==> src/rtl/uart_pkg.sv <==
// Shared definitions for the UART frame receiver: parity modes, FSM states
// and the baud divider calculation.
package uart_pkg;

  localparam int unsigned PAR_NONE = 0;
  localparam int unsigned PAR_ODD  = 1;
  localparam int unsigned PAR_EVEN = 2;

  localparam int unsigned STATE_W = 3;

  typedef enum logic [STATE_W-1:0] {
    ST_IDLE      = 3'd0,
    ST_START     = 3'd1,
    ST_DATA      = 3'd2,
    ST_PARITY    = 3'd3,
    ST_STOP      = 3'd4,
    ST_WAIT_IDLE = 3'd5
  } rx_state_e;

  // Clock cycles per bit on the line.
  function automatic int unsigned calc_baud_div(input int unsigned clock_freq,
                                                input int unsigned baud);
    return clock_freq / baud;
  endfunction

endpackage

==> src/rtl/uart_rx_sync.sv <==
// Two-flop synchronizer (preset to idle-high) plus a falling-edge detector.
// The detector stays disarmed until the pipeline holds real line samples.
module uart_rx_sync (
  input  logic i_sysclk,
  input  logic i_sysrst,
  input  logic i_uart_rx,
  output logic rx_line,
  output logic rx_fall_c
);

  logic [1:0] sync_q;
  logic [1:0] fill_q;
  logic       prev_q;

  // prev_q only becomes 1 from a genuine high sample, so a line held low
  // through reset release never looks like a 1->0 edge.
  always_ff @(posedge i_sysclk or posedge i_sysrst) begin
    if (i_sysrst) begin
      sync_q <= 2'b11;
      fill_q <= 2'b00;
      prev_q <= 1'b0;
    end else begin
      sync_q <= {sync_q[0], i_uart_rx};
      fill_q <= {fill_q[0], 1'b1};
      prev_q <= sync_q[1] & fill_q[1];
    end
  end

  assign rx_line   = sync_q[1];
  assign rx_fall_c = prev_q & ~sync_q[1];

endmodule

==> src/rtl/uart_frame_rx.sv <==
// UART frame receiver: majority-voted mid-bit sampling, optional parity,
// one or two stop bits, frame/break detection and a one-cycle valid pulse.
module uart_frame_rx
  import uart_pkg::*;
#(
  parameter int unsigned CLOCK_FREQ = 50_000_000,
  parameter int unsigned BAUD       = 9600,
  parameter int unsigned DATA_BITS  = 8,
  parameter int unsigned PARITY     = 0,
  parameter int unsigned STOP_BITS  = 1
) (
  input  logic                 i_sysclk,
  input  logic                 i_sysrst,
  input  logic                 i_uart_rx,
  output logic [DATA_BITS-1:0] o_rx_data,
  output logic                 o_rx_valid,
  output logic                 o_parity_err,
  output logic                 o_frame_err,
  output logic                 o_break,
  output logic                 o_busy
);

  localparam int unsigned BAUD_DIV = calc_baud_div(CLOCK_FREQ, BAUD);
  localparam int unsigned MID      = (BAUD_DIV - 1) / 2;
  localparam int unsigned CNT_W    = $clog2(BAUD_DIV);
  localparam int unsigned BIT_W    = 4;
  localparam logic        ODD_PAR  = (PARITY == PAR_ODD);
  localparam logic        HAS_PAR  = (PARITY != PAR_NONE);

  if (DATA_BITS < 5 || DATA_BITS > 9) begin : g_bad_data_bits
    $error("uart_frame_rx: DATA_BITS must be 5..9");
  end
  if (STOP_BITS < 1 || STOP_BITS > 2) begin : g_bad_stop_bits
    $error("uart_frame_rx: STOP_BITS must be 1 or 2");
  end
  if (BAUD_DIV < 8) begin : g_bad_baud_div
    $error("uart_frame_rx: CLOCK_FREQ/BAUD must be >= 8");
  end
  if (PARITY > PAR_EVEN) begin : g_bad_parity
    $error("uart_frame_rx: PARITY must be 0, 1 or 2");
  end

  logic rx_line;
  logic rx_fall_c;

  uart_rx_sync u_sync (
    .i_sysclk  (i_sysclk),
    .i_sysrst  (i_sysrst),
    .i_uart_rx (i_uart_rx),
    .rx_line   (rx_line),
    .rx_fall_c (rx_fall_c)
  );

  rx_state_e            state_q, state_n;
  logic [CNT_W-1:0]     cnt_q, cnt_n;
  logic [BIT_W-1:0]     bit_q, bit_n;
  logic                 s0_q, s0_n;
  logic                 s1_q, s1_n;
  logic [DATA_BITS-1:0] shreg_q, shreg_n;
  logic                 par_err_q, par_err_n;
  logic                 frm_err_q, frm_err_n;
  logic                 zero_q, zero_n;
  logic [DATA_BITS-1:0] data_n;
  logic                 valid_n, pe_n, fe_n, brk_n, busy_n;

  logic at_m1_c, at_mid_c, at_vote_c, at_wrap_c, vote_c, last_stop_c, stop_bad_c;

  assign at_m1_c     = (cnt_q == CNT_W'(MID - 1));
  assign at_mid_c    = (cnt_q == CNT_W'(MID));
  assign at_vote_c   = (cnt_q == CNT_W'(MID + 1));
  assign at_wrap_c   = (cnt_q == CNT_W'(BAUD_DIV - 1));
  assign vote_c      = (s0_q & s1_q) | (s0_q & rx_line) | (s1_q & rx_line);
  assign last_stop_c = (bit_q == BIT_W'(STOP_BITS - 1));
  assign stop_bad_c  = frm_err_q | ~vote_c;

  // Next-state and datapath logic; the final stop bit ends the frame at its
  // vote point rather than at its end so the next start edge is not missed.
  always_comb begin
    state_n   = state_q;
    cnt_n     = at_wrap_c ? '0 : cnt_q + 1'b1;
    bit_n     = bit_q;
    s0_n      = at_m1_c  ? rx_line : s0_q;
    s1_n      = at_mid_c ? rx_line : s1_q;
    shreg_n   = shreg_q;
    par_err_n = par_err_q;
    frm_err_n = frm_err_q;
    zero_n    = zero_q;
    data_n    = o_rx_data;
    valid_n   = 1'b0;
    pe_n      = o_parity_err;
    fe_n      = o_frame_err;
    brk_n     = o_break;

    case (state_q)
      ST_IDLE: begin
        cnt_n = '0;
        bit_n = '0;
        if (rx_fall_c) begin
          state_n   = ST_START;
          par_err_n = 1'b0;
          frm_err_n = 1'b0;
          zero_n    = 1'b1;
        end
      end

      ST_START: begin
        if (at_vote_c && vote_c) begin
          state_n = ST_IDLE;
        end else if (at_wrap_c) begin
          state_n = ST_DATA;
        end
      end

      ST_DATA: begin
        if (at_vote_c) begin
          shreg_n = {vote_c, shreg_q[DATA_BITS-1:1]};
          if (vote_c) zero_n = 1'b0;
        end
        if (at_wrap_c) begin
          if (bit_q == BIT_W'(DATA_BITS - 1)) begin
            bit_n   = '0;
            state_n = HAS_PAR ? ST_PARITY : ST_STOP;
          end else begin
            bit_n = bit_q + 1'b1;
          end
        end
      end

      ST_PARITY: begin
        if (at_vote_c) begin
          par_err_n = (^{shreg_q, vote_c}) ^ ODD_PAR;
          if (vote_c) zero_n = 1'b0;
        end
        if (at_wrap_c) state_n = ST_STOP;
      end

      ST_STOP: begin
        if (at_vote_c) begin
          if (last_stop_c) begin
            data_n  = shreg_q;
            valid_n = 1'b1;
            pe_n    = par_err_q;
            fe_n    = stop_bad_c;
            brk_n   = zero_q & ~vote_c;
            state_n = stop_bad_c ? ST_WAIT_IDLE : ST_IDLE;
          end else begin
            if (!vote_c) frm_err_n = 1'b1;
            if (vote_c)  zero_n    = 1'b0;
          end
        end else if (at_wrap_c) begin
          bit_n = bit_q + 1'b1;
        end
      end

      ST_WAIT_IDLE: begin
        cnt_n = '0;
        if (rx_line) state_n = ST_IDLE;
      end

      default: state_n = ST_IDLE;
    endcase

    busy_n = (state_n != ST_IDLE);
  end

  always_ff @(posedge i_sysclk or posedge i_sysrst) begin
    if (i_sysrst) begin
      state_q      <= ST_IDLE;
      cnt_q        <= '0;
      bit_q        <= '0;
      s0_q         <= 1'b1;
      s1_q         <= 1'b1;
      shreg_q      <= '0;
      par_err_q    <= 1'b0;
      frm_err_q    <= 1'b0;
      zero_q       <= 1'b0;
      o_rx_data    <= '0;
      o_rx_valid   <= 1'b0;
      o_parity_err <= 1'b0;
      o_frame_err  <= 1'b0;
      o_break      <= 1'b0;
      o_busy       <= 1'b0;
    end else begin
      state_q      <= state_n;
      cnt_q        <= cnt_n;
      bit_q        <= bit_n;
      s0_q         <= s0_n;
      s1_q         <= s1_n;
      shreg_q      <= shreg_n;
      par_err_q    <= par_err_n;
      frm_err_q    <= frm_err_n;
      zero_q       <= zero_n;
      o_rx_data    <= data_n;
      o_rx_valid   <= valid_n;
      o_parity_err <= pe_n;
      o_frame_err  <= fe_n;
      o_break      <= brk_n;
      o_busy       <= busy_n;
    end
  end

endmodule

==> config.mk <==
export PLATFORM = asap7
export DESIGN_NAME = uart_frame_rx
export DESIGN_NICKNAME = d
export VERILOG_FILES = /design/src/rtl/uart_pkg.sv /design/src/rtl/uart_rx_sync.sv /design/src/rtl/uart_frame_rx.sv
export SDC_FILE = /design/constraint.sdc
export NUM_CORES = 1
export LEC_CHECK = 0
export BUFFER_PORTS_ARGS = -buffer_cell BUFx4_ASAP7_75t_R
export CORE_MARGIN = 1
export CORE_UTILIZATION = 65
export CORNER = TC
export CTS_CLUSTER_SIZE = 8
export DETAILED_ROUTE_END_ITERATION = 10
export PLACE_DENSITY = 0.86
export SLEW_MARGIN = 10
export SYNTH_ARGS = -nofsm -noshare
export SYNTH_HDL_FRONTEND = slang
export SYNTH_SLANG_ARGS = --single-unit
==> constraint.sdc <==
# times in ps, capacitances in fF
create_clock -name i_sysclk -period 650 [get_ports i_sysclk]
set_input_delay 32.5 -clock i_sysclk [delete_from_list [all_inputs] [get_ports i_sysclk]]
set_output_delay 32.5 -clock i_sysclk [all_outputs]
set_load 3 [all_outputs]
==> results of run 1 <==
==> per-layer routing <==
metal	global-route usage, %	vias up	part of all wire, %
M1	-	1007	-
M2	19.6	1487	37
M3	17.1	162	52
M4	2.15	15	8.8
M5	1.51	0	1.4
M6	0	0	0
M7	0	-	0
==> Yosys cell counts <==
cell / n
OR4x2: 1
BUFx3: 2
NAND3x1: 1
AO31x2: 1
INVx1: 44
NAND2x1: 22
AND2x4: 1
OR4x1: 11
OR3x1: 13
NAND3x2: 1
AND5x1: 5
AOI221x1: 1
AOI21x1: 15
OR2x2: 6
OR5x1: 6
TIEHIx1: 1
NOR2x1: 8
DFFASRHQNx1: 51
XOR2x2: 1
XNOR2x2: 8
BUFx2: 6
NOR3x1: 1
AND2x2: 22
AO21x1: 3
XNOR2x1: 1
BUFx6f: 3
OA31x2: 1
OAI21x1: 7
OA21x2: 13
AND4x1: 6
AO221x1: 1
OA211x2: 4
AND3x1: 12
==> what timing repair did <==
| action | CTS | global route |
|---|---|---|
| hold buffers | 2 | 0 |
| setup buffers | 0 | 0 |
| hold endpoints to repair | 1 | 0 |
==> how the worst max path moves through the flow <==
stage,start,cells after the start,end
after detailed placement,cnt_q[0],5,o_busy
final,cnt_q[0],5,o_busy
after global routing,cnt_q[0],5,o_busy
after global placement,cnt_q[0],5,o_busy
after floorplan,cnt_q[1],7,o_busy
after CTS,cnt_q[0],5,o_busy
==> sequential cells by signal, indices dropped and copies added, names as in the netlist <==
signal and cells:
bit_q 4, cnt_q 13, frm_err_q 1, o_break 1, o_busy 1, o_frame_err 1
o_parity_err 1, o_rx_data 8, o_rx_valid 1, par_err_q 1, s0_q 1, s1_q 1
shreg_q 8, state_q 3, u_sync.fill_q 2, u_sync.prev_q 1, u_sync.sync_q 2, zero_q 1
==> stage by stage <==
stage                     cell area (um^2)  worst slack [ps]  hold slack (ps)  cells
after floorplan                       42.8               348             22.1    330
after global placement                44.9               310             45.1    390
after detailed placement              44.9               308             45.0    390
after CTS                             45.9               303             8.25    400
after global routing                  45.9               293             4.27    400
final                                 45.9               301             9.79    400
==> report_power, final <==
part           switching (mW)  internal (mW)  leakage, nW  total (mW)
registers              0.0104         0.0645         7.60      0.0749
clock network          0.0287         0.0201        0.964      0.0488
logic                  0.0175         0.0156         24.9      0.0331
total                  0.0566          0.100         33.5       0.157
==> layout make-up <==
class	instances	area, um^2
Clock buffer	7	0.744
Clock inverter	1	0.0729
Fill cell	296	13.3
Inverter	44	1.94
Multi-Input combinational cell	172	18.2
Sequential cell	51	19.3
Tap cell	56	1.63
Tie cell	52	2.27
Timing Repair Buffer	17	1.68
==> worst min-delay path: stages <==
cell and delay (ps):
BUFx2 15, BUFx4 24, BUFx2 18
==> cell usage in the layout (no fill, tap or decap) <==
cell type    netlist  final
AND2x2            22     22
AND2x4             1      1
AND3x1            12     12
AND4x1             6      6
AND5x1             5      5
AO21x1             3      3
AO221x1            1      1
AO31x2             1      1
AOI21x1           15     15
AOI221x1           1      1
BUFx10             0      1
BUFx2              6      7
BUFx4              0     15
BUFx8              0      1
DFFASRHQNx1       51     51
INVx1             44     43
INVx2              0      1
INVx3              0      1
NAND2x1           22     22
NAND3x1            1      1
NAND3x2            1      1
NOR2x1             8      8
NOR3x1             1      1
OA211x2            4      4
OA21x2            13     13
OA31x2             1      1
OAI21x1            7      7
OR2x2              6      6
OR3x1             13     13
OR4x1             11     11
OR4x2              1      1
OR5x1              6      6
TIEHIx1            1     52
XNOR2x1            1      1
XNOR2x2            8      8
XOR2x2             1      1
==> cell families after synthesis <==
| logic type | Yosys count | synth area share, % |
|---|---|---|
| compound gates | 46 | 13.4 |
| xor+xnor | 10 | 3.99 |
| buf+inv | 55 | 7.34 |
| flops | 51 | 47.7 |
| other cells | 1 | 0.108 |
| simple gates | 116 | 27.5 |
==> results.txt, run 1 <==
DRC errors left: 0
Die Width: 9.90 um
R2R Path Start: cnt_q[0]
Via Count: 2671
Crit path top cell by count: OR4x1
total power: 157 uW
Synth area leader: DFFASRHQNx1
GRT Resource Usage Total: 8.27%
core outline area: 59.2 um^2
nets: 346
RSZ-0062 raised after global routing: no
required time of the critical path: 688 ps
row count: 28
R2R Setup Slk: 301 ps
cell count after synthesis: 279
share of layout cells above drive strength 1: 24.7%
dpl hpwl: 464 um
largest net degree at the start of global routing: 52
Power Density: 3420 mW/mm^2
Max FO, Critical Path: 10
Hold Path End: u_sync.sync_q[0]
grt ovf: 0
die area: 98.0 um^2
# setup viols final: 0
clk root buf: BUFx2
Sink Count: 51
Hold Crit Start: i_uart_rx
max incr delay on CP: 99 ps
sum of buffers and inverters on the critical path: 0
initial DRC count: 44
wire length per cell: 1.57 um
Tightest Pin Transition: 224 ps
WL final: 627 um
via density per instance: 6.68
drt first pass iters: 3
min cycle time layout: 349 ps
IO buf count: 15
io pins: 16
WP data arrival: 387 ps
cell breakdown of the critical path: OR4x1 -> OR4x1 -> OR4x1 -> OA211x2 -> NAND3x2
fin util: 77.5%
status: finished clean
Antenna diodes: 0
hold path depth: 3
clk_skew: 6.68 ps
VDD IR max: 1.34 mV
type of the worst setup path: flop to flop
Max Cap Violations: 0
PostCTS Resize Cnt: 0
CTS Buf Count: 5
Mean Syn Cell Area: 0.145 um^2
Netlist Area Pre-Place: 40.5 um^2
WL M3: 327 um
sequential area share after synthesis: 47.7%
Crit-path slowest cell: DFFASRHQNx1
first-pass GRT wire length: 1070 um
HP Class: input port to flop
wl on M2: 234 um
RePlAce Congestion: 0.579
startpoint class of the critical path: flop
DIE HEIGHT: 9.90 um
reg2reg path depth: 5
vias in the first global route: 2415
CTS tree: done
crit end category: flop
synth unique cells: 33
H-tree level count: 2
Post-DRT Antenna Nets: 0
Yosys reg bits: 51
CP delay by family, top: simple AND/OR/NAND/NOR gates
P&R area growth vs syn: 13.1%
period utilisation layout: 53.7%
Fmax: 2860 MHz
DR WL M4: 55 um
Slew headroom: 30.0%
Leakage: 33.5 nW
most area-consuming cells after synthesis: DFFASRHQNx1 (48%), AND2x2 (4.7%), INVx1 (4.7%)
clock latency on the worst-skew pair: 58 ps
final hold violation count: 0
reg2reg end: o_busy
Synth top area share: 47.7%
Ys Warns: 1
Fin Setup TNS: 0 ps
clk buf depth: 2
CTS clk-pin slew, worst paths: 43 ps
Starting Density: 68.5%
Final Slew Violations: 0
(Power assumes the default switching activity.)
==> run 2, diff against run 1 <==
CORE_UTILIZATION = 55   (was 65)
PLACE_DENSITY = 0.78   (was 0.86)
clock period = 320 ps   (was 650 ps; I/O delays follow)
==> results.txt, run 2 (same netlist as run 1, synthesis figures left out) <==
status: finished clean
clk buf depth: 2 (unchanged)
Max Cap Violations: 0 (unchanged)
RSZ-0062 raised after global routing: no
Power Density: 6390 mW/mm^2 (+87%)
VDD IR max: 1.92 mV (+43%)
R2R Setup Slk: 8 ps (-293 ps)
clk_skew: 6.08 ps (-0.600 ps)
CTS clk-pin slew, worst paths: 41 ps (-2 ps)
Die Width: 10.6 um (+7.0%)
first-pass GRT wire length: 1100 um (+2.1%)
Fin Setup TNS: 0 ps (unchanged)
WP data arrival: 351 ps (-36 ps)
Hold Crit Start: i_uart_rx
Starting Density: 56.8% (-12 points)
Max FO, Critical Path: 10 (unchanged)
via density per instance: 6.33 (-5.2%)
Most flops, register: cnt_q
most frequent cells in the layout: TIEHIx1 (52), DFFASRHQNx1 (51), INVx1 (43)
Hold Path End: u_sync.sync_q[0]
drt first pass iters: 4 (+1)
DRC errors left: 0 (unchanged)
setup slack after layout: 7.50 ps (-293 ps)
wire length per cell: 1.52 um (-2.9%)
Setup Fix Bufs, Post-CTS: 0 (unchanged)
CTS Hold Bufs: 4 (+2)
Slew headroom: 64.8% (+35 points)
initial DRC count: 98 (+120%)
Sink Count: 51 (unchanged)
Post-DRT Antenna Nets: 0 (unchanged)
# setup viols final: 0 (unchanged)
RePlAce Congestion: 0.555 (-4.1%)
DP Cell Count: 413 (+5.9%)
share of layout cells above drive strength 1: 28.7% (+3.9 points)
Antenna diodes: 0 (unchanged)
clock latency on the worst-skew pair: 57 ps (about the same)
startpoint class of the critical path: flop
largest net degree at the start of global routing: 28 (-46%)
GRT Resource Usage Total: 7.52% (-0.75 points)
dpl ws: 10.7 ps (-298 ps)
HP Class: input port to flop
reg2reg path depth: 5 (unchanged)
P&R area growth vs syn: 17.0%
Via Count: 2691 (+0.75%)
Leakage: 36.4 nW (+8.6%)
min cycle time layout: 312 ps (-36.8 ps)
IO buf count: 15 (unchanged)
PostCTS Resize Cnt: 0 (unchanged)
die area: 112 um^2 (+14%)
nets: 366 (+5.8%)
io pins: 16 (unchanged)
largest registers: cnt_q (13), o_rx_data (8), shreg_q (8)
hold path depth: 4 (+1)
most common cell after layout, fill and taps aside: TIEHIx1
crit end category: flop
WL final: 647 um (+3.2%)
grt ovf: 0 (unchanged)
type of the worst setup path: flop to flop
Fmax: 3200 MHz (+12%)
period utilisation layout: 97.7% (+44 points)
vias in the first global route: 2457 (+1.7%)
Largest register FFs: 13 (unchanged)
Final Slew Violations: 0 (unchanged)
dpl hpwl: 499 um (+7.5%)
fin cells: 425 (+6.3%)
clk root buf: BUFx2
reg2reg end: shreg_q[2]
CTS Buf Count: 5 (unchanged)
DIE HEIGHT: 10.6 um (+7.0%)
CTS tree: done
H-tree level count: 2 (unchanged)
row count: 31 (+11%)
final hold violation count: 0 (unchanged)
Tightest Pin Transition: 113 ps (-111 ps)
R2R Path Start: cnt_q[3]
required time of the critical path: 358 ps (-329 ps)
fin area: 47.4 um^2 (+3.4%)
core outline area: 71.4 um^2 (+21%)
Area after DPL: 46.6 um^2 (+3.7%)
run 2: worst max path at each step:
stage,startpoint,end,cells after the start
after floorplan,cnt_q[1],o_busy,7
after detailed placement,cnt_q[3],shreg_q[2],5
final,cnt_q[3],shreg_q[2],5
after CTS,cnt_q[3],shreg_q[2],5
after global routing,cnt_q[3],shreg_q[2],5
after global placement,cnt_q[3],shreg_q[3],5
run 2: final cells by class:
cell class                      instances  area, um^2
Tap cell                               62        1.81
Tie cell                               52        2.27
Fill cell                             406        24.0
Sequential cell                        51        19.3
Timing Repair Buffer                   37        3.38
Multi-Input combinational cell        172        18.2
Clock buffer                            6       0.437
Inverter                               44        1.94
Clock inverter                          1      0.0729
run 2: metrics by stage:
stage / hold slack [ps] / power, mW / util [%]
2_1_floorplan: 5.62 / 0.223 / -
3_3_place_gp: 28.6 / 0.229 / 65.2
3_5_place_dp: 28.6 / 0.230 / 65.2
4_1_cts: 0.480 / 0.305 / 66.3
5_1_grt: 8.15 / 0.315 / 66.4
6_report: 10.8 / 0.303 / 66.4
run 2: routing by layer:
layer / global-route usage (%) / routed length [um] / vias up
M7: 0 / 0 / -
M6: 0 / 0 / 0
M5: 1.59 / 11 / 0
M4: 1.71 / 44 / 15
M3: 16.1 / 342 / 113
M2: 17.1 / 249 / 1518
M1: - / - / 1045
run 2: worst max-delay path, cell delays in order, from the launching register on:
cell and delay [ps]:
DFFASRHQNx1 86, OR2x2 38, OR5x1 53, OR4x1 68
AND2x2 36, AOI21x1 12
run 2: report_power, final:
group / internal, mW / switching [mW] / leakage, nW / total, mW
Clock: 0.0205 / 0.0559 / 0.486 / 0.0764
Sequential: 0.131 / 0.0181 / 7.60 / 0.149
Combinational: 0.0376 / 0.0398 / 28.3 / 0.0774
==> run 3, diff against run 2 <==
CORE_UTILIZATION = 65   (was 55)
PLACE_DENSITY = 0.86   (was 0.78)
clock period = 380 ps   (was 320 ps; I/O delays follow)
==> results.txt, run 3 (same netlist as run 1, synthesis figures left out) <==
Net Sw Power: 97.6 uW (-14%)
R2R Path Start: cnt_q[0]
most common cell after layout, fill and taps aside: TIEHIx1
first-pass GRT wire length: 1110 um (+1.2%)
WL final: 640 um (-1.1%)
Antenna diodes: 0 (unchanged)
type of the worst setup path: flop to flop
# setup viols final: 0 (unchanged)
most frequent cells in the layout: TIEHIx1 (52), DFFASRHQNx1 (51), INVx1 (43)
dpl hpwl: 475 um (-4.9%)
CP delay by family, top: simple AND/OR/NAND/NOR gates
CTS clk-pin slew, worst paths: 43 ps (+2 ps)
Hold Crit Start: i_uart_rx
Area after DPL: 45.3 um^2 (-2.8%)
HP Class: input port to flop
final hold violation count: 0 (unchanged)
core outline area: 59.2 um^2 (-17%)
Fin Setup TNS: 0 ps (unchanged)
clk buf depth: 2 (unchanged)
Via Count: 2675 (-0.59%)
Crit-path slowest cell: DFFASRHQNx1
wl on M2: 239 um (-4.0%)
Max FO, Critical Path: 10 (unchanged)
required time of the critical path: 422 ps (+64 ps)
Starting Density: 68.5% (+12 points)
CTS tree: done
startpoint class of the critical path: flop
Post-DRT Antenna Nets: 0 (unchanged)
wire length per cell: 1.57 um (+3.3%)
WP data arrival: 385 ps (+34 ps)
grt ovf: 0 (unchanged)
max incr delay on CP: 100 ps (+14 ps)
die area: 98.0 um^2 (-13%)
cell breakdown of the critical path: OR4x1 -> OR4x1 -> BUFx3 -> NOR2x1 -> AND5x1 -> OA21x2
Hold Path End: u_sync.sync_q[0]
internal power: 172 uW (-9.0%)
VDD IR max: 2.09 mV (+8.8%)
CP Launch Point: cnt_q[0]
nets: 353 (-3.6%)
vias in the first global route: 2393 (-2.6%)
status: finished clean
Sw Ratio: 36.2% (-1.4 points)
Leakage: 34.4 nW (-5.4%)
GRT M2 Usage: 20.9% (+3.9 points)
IO buf count: 15 (unchanged)
R2R Setup Slk: 38 ps (+30 ps)
GRT Resource Usage Total: 8.65% (+1.1 points)
clk root buf: BUFx2
RePlAce Congestion: 0.591 (+6.4%)
Seq pwr share: 47.8% (-1.4 points)
via density per instance: 6.57 (+3.8%)
RSZ-0062 raised after global routing: no
P&R area growth vs syn: 14.5%
clk_skew: 5.62 ps (-0.455 ps)
global routing M4 resource utilization: 2.27% (+0.57 points)
Crit path top cell by count: OR4x1
reg2reg path depth: 6 (+1)
row count: 28 (-9.7%)
WL M3: 332 um (-2.9%)
min cycle time layout: 342 ps (+29.5 ps)
Slew headroom: 66.6% (+1.9 points)
CTS Buf Count: 5 (unchanged)
sum of buffers and inverters on the critical path: 1 (+1)
Sequential Area: 19.3 um^2 (unchanged)
fin area: 46.4 um^2 (-2.1%)
GR peak layer: M2
Largest register FFs: 13 (unchanged)
hold path depth: 4 (unchanged)
Die Width: 9.90 um (-6.5%)
H-tree level count: 2 (unchanged)
reg2reg end: bit_q[2]
Tightest Pin Transition: 107 ps (-5.93 ps)
drt first pass iters: 4 (unchanged)
Final Slew Violations: 0 (unchanged)
largest net degree at the start of global routing: 29 (+3.6%)
share of layout cells above drive strength 1: 26.2% (-2.4 points)
Filler Cell Count: 305 (-25%)
Max Cap Violations: 0 (unchanged)
area of the multi-input gates: 18.2 um^2 (unchanged)
Setup Fix Bufs, Post-CTS: 0 (unchanged)
Power Density: 5810 mW/mm^2 (-9.1%)
period utilisation layout: 90.0% (-7.6 points)
io pins: 16 (unchanged)
Most flops, register: cnt_q
DR WL M4: 58 um (+32%)
Sink Count: 51 (unchanged)
crit end category: flop
clock latency on the worst-skew pair: 58 ps (about the same)
Fmax: 2920 MHz (-8.6%)
initial DRC count: 61 (-38%)
DIE HEIGHT: 9.90 um (-6.5%)
largest registers: cnt_q (13), o_rx_data (8), shreg_q (8)
M3 global-route usage: 17.5% (+1.3 points)
DRC errors left: 0 (unchanged)
Logic pwr share: 21.4% (-4.2 points)
Clk pwr share: 30.9% (+5.7 points)
## run 3: cell types whose count changed in the layout (fill, tap and decap cells not counted)
cell and change:
BUFx10 +1, BUFx2 -1, BUFx3 -13, BUFx8 +1
## run 3: layout make-up
type                    instances  share of cell area (%)
multi-input cells             172                    39.2
repair buffers                 24                    4.84
tie cells                      52                    4.90
flip-flops and latches         51                    41.6
well taps                      56                    3.52
clock buffers                   7                    1.60
inverters                      44                    4.18
clock inverters                 1                   0.157
## run 3: power by group through the flow
stage	Sequential (mW)	Combinational [mW]	Clock [mW]
finish	0.129	0.0576	0.0833
global placement	0.132	0.0553	0
CTS	0.128	0.0570	0.0843
detailed placement	0.132	0.0557	0
floorplan	0.122	0.0658	0
global route	0.130	0.0605	0.0889
## run 3: worst max-delay path by stage
| stage | endpoint | cells after the start |
|---|---|---|
| 2_1_floorplan | o_busy | 7 |
| 3_3_place_gp | bit_q[2] | 6 |
| 3_5_place_dp | bit_q[2] | 6 |
| 4_1_cts | bit_q[2] | 6 |
| 5_1_grt | bit_q[2] | 6 |
| 6_report | bit_q[2] | 6 |
## run 3: timing repair
item                                    in CTS  in global routing
resized for setup                            0                  0
endpoints found under the hold margin       24                  0
endpoints found under the setup margin       0                  0
hold buffers                                 5                  0
## run 3: worst register-to-register path, stage by stage, from the launching register on
cell and delay, ps:
DFFASRHQNx1 100, OR4x1 52, OR4x1 57, BUFx3 34
NOR2x1 17, AND5x1 44, OA21x2 23
## run 3: layer usage
| layer | vias up | part of all wire (%) |
|---|---|---|
| M5 | 0 | 1.6 |
| M6 | 0 | 0 |
| M1 | 1021 | - |
| M4 | 17 | 9.1 |
| M7 | - | 0 |
| M2 | 1460 | 37 |
| M3 | 177 | 52 |
## run 3: per-stage QoR
| stage | worst slack [ps] | utilization, % | hold WS (ps) | power, mW | std cells |
|---|---|---|---|---|---|
| after CTS | 41.0 | 78.4 | 11.0 | 0.270 | 407 |
| final | 38.0 | 78.4 | 11.8 | 0.270 | 407 |
| after global routing | 30.7 | 78.4 | 8.26 | 0.279 | 407 |
| after detailed placement | 51.0 | 76.5 | 31.6 | 0.188 | 394 |
| after floorplan | 77.6 | - | 8.62 | 0.188 | 330 |
| after global placement | 54.7 | 76.5 | 31.5 | 0.187 | 394 |
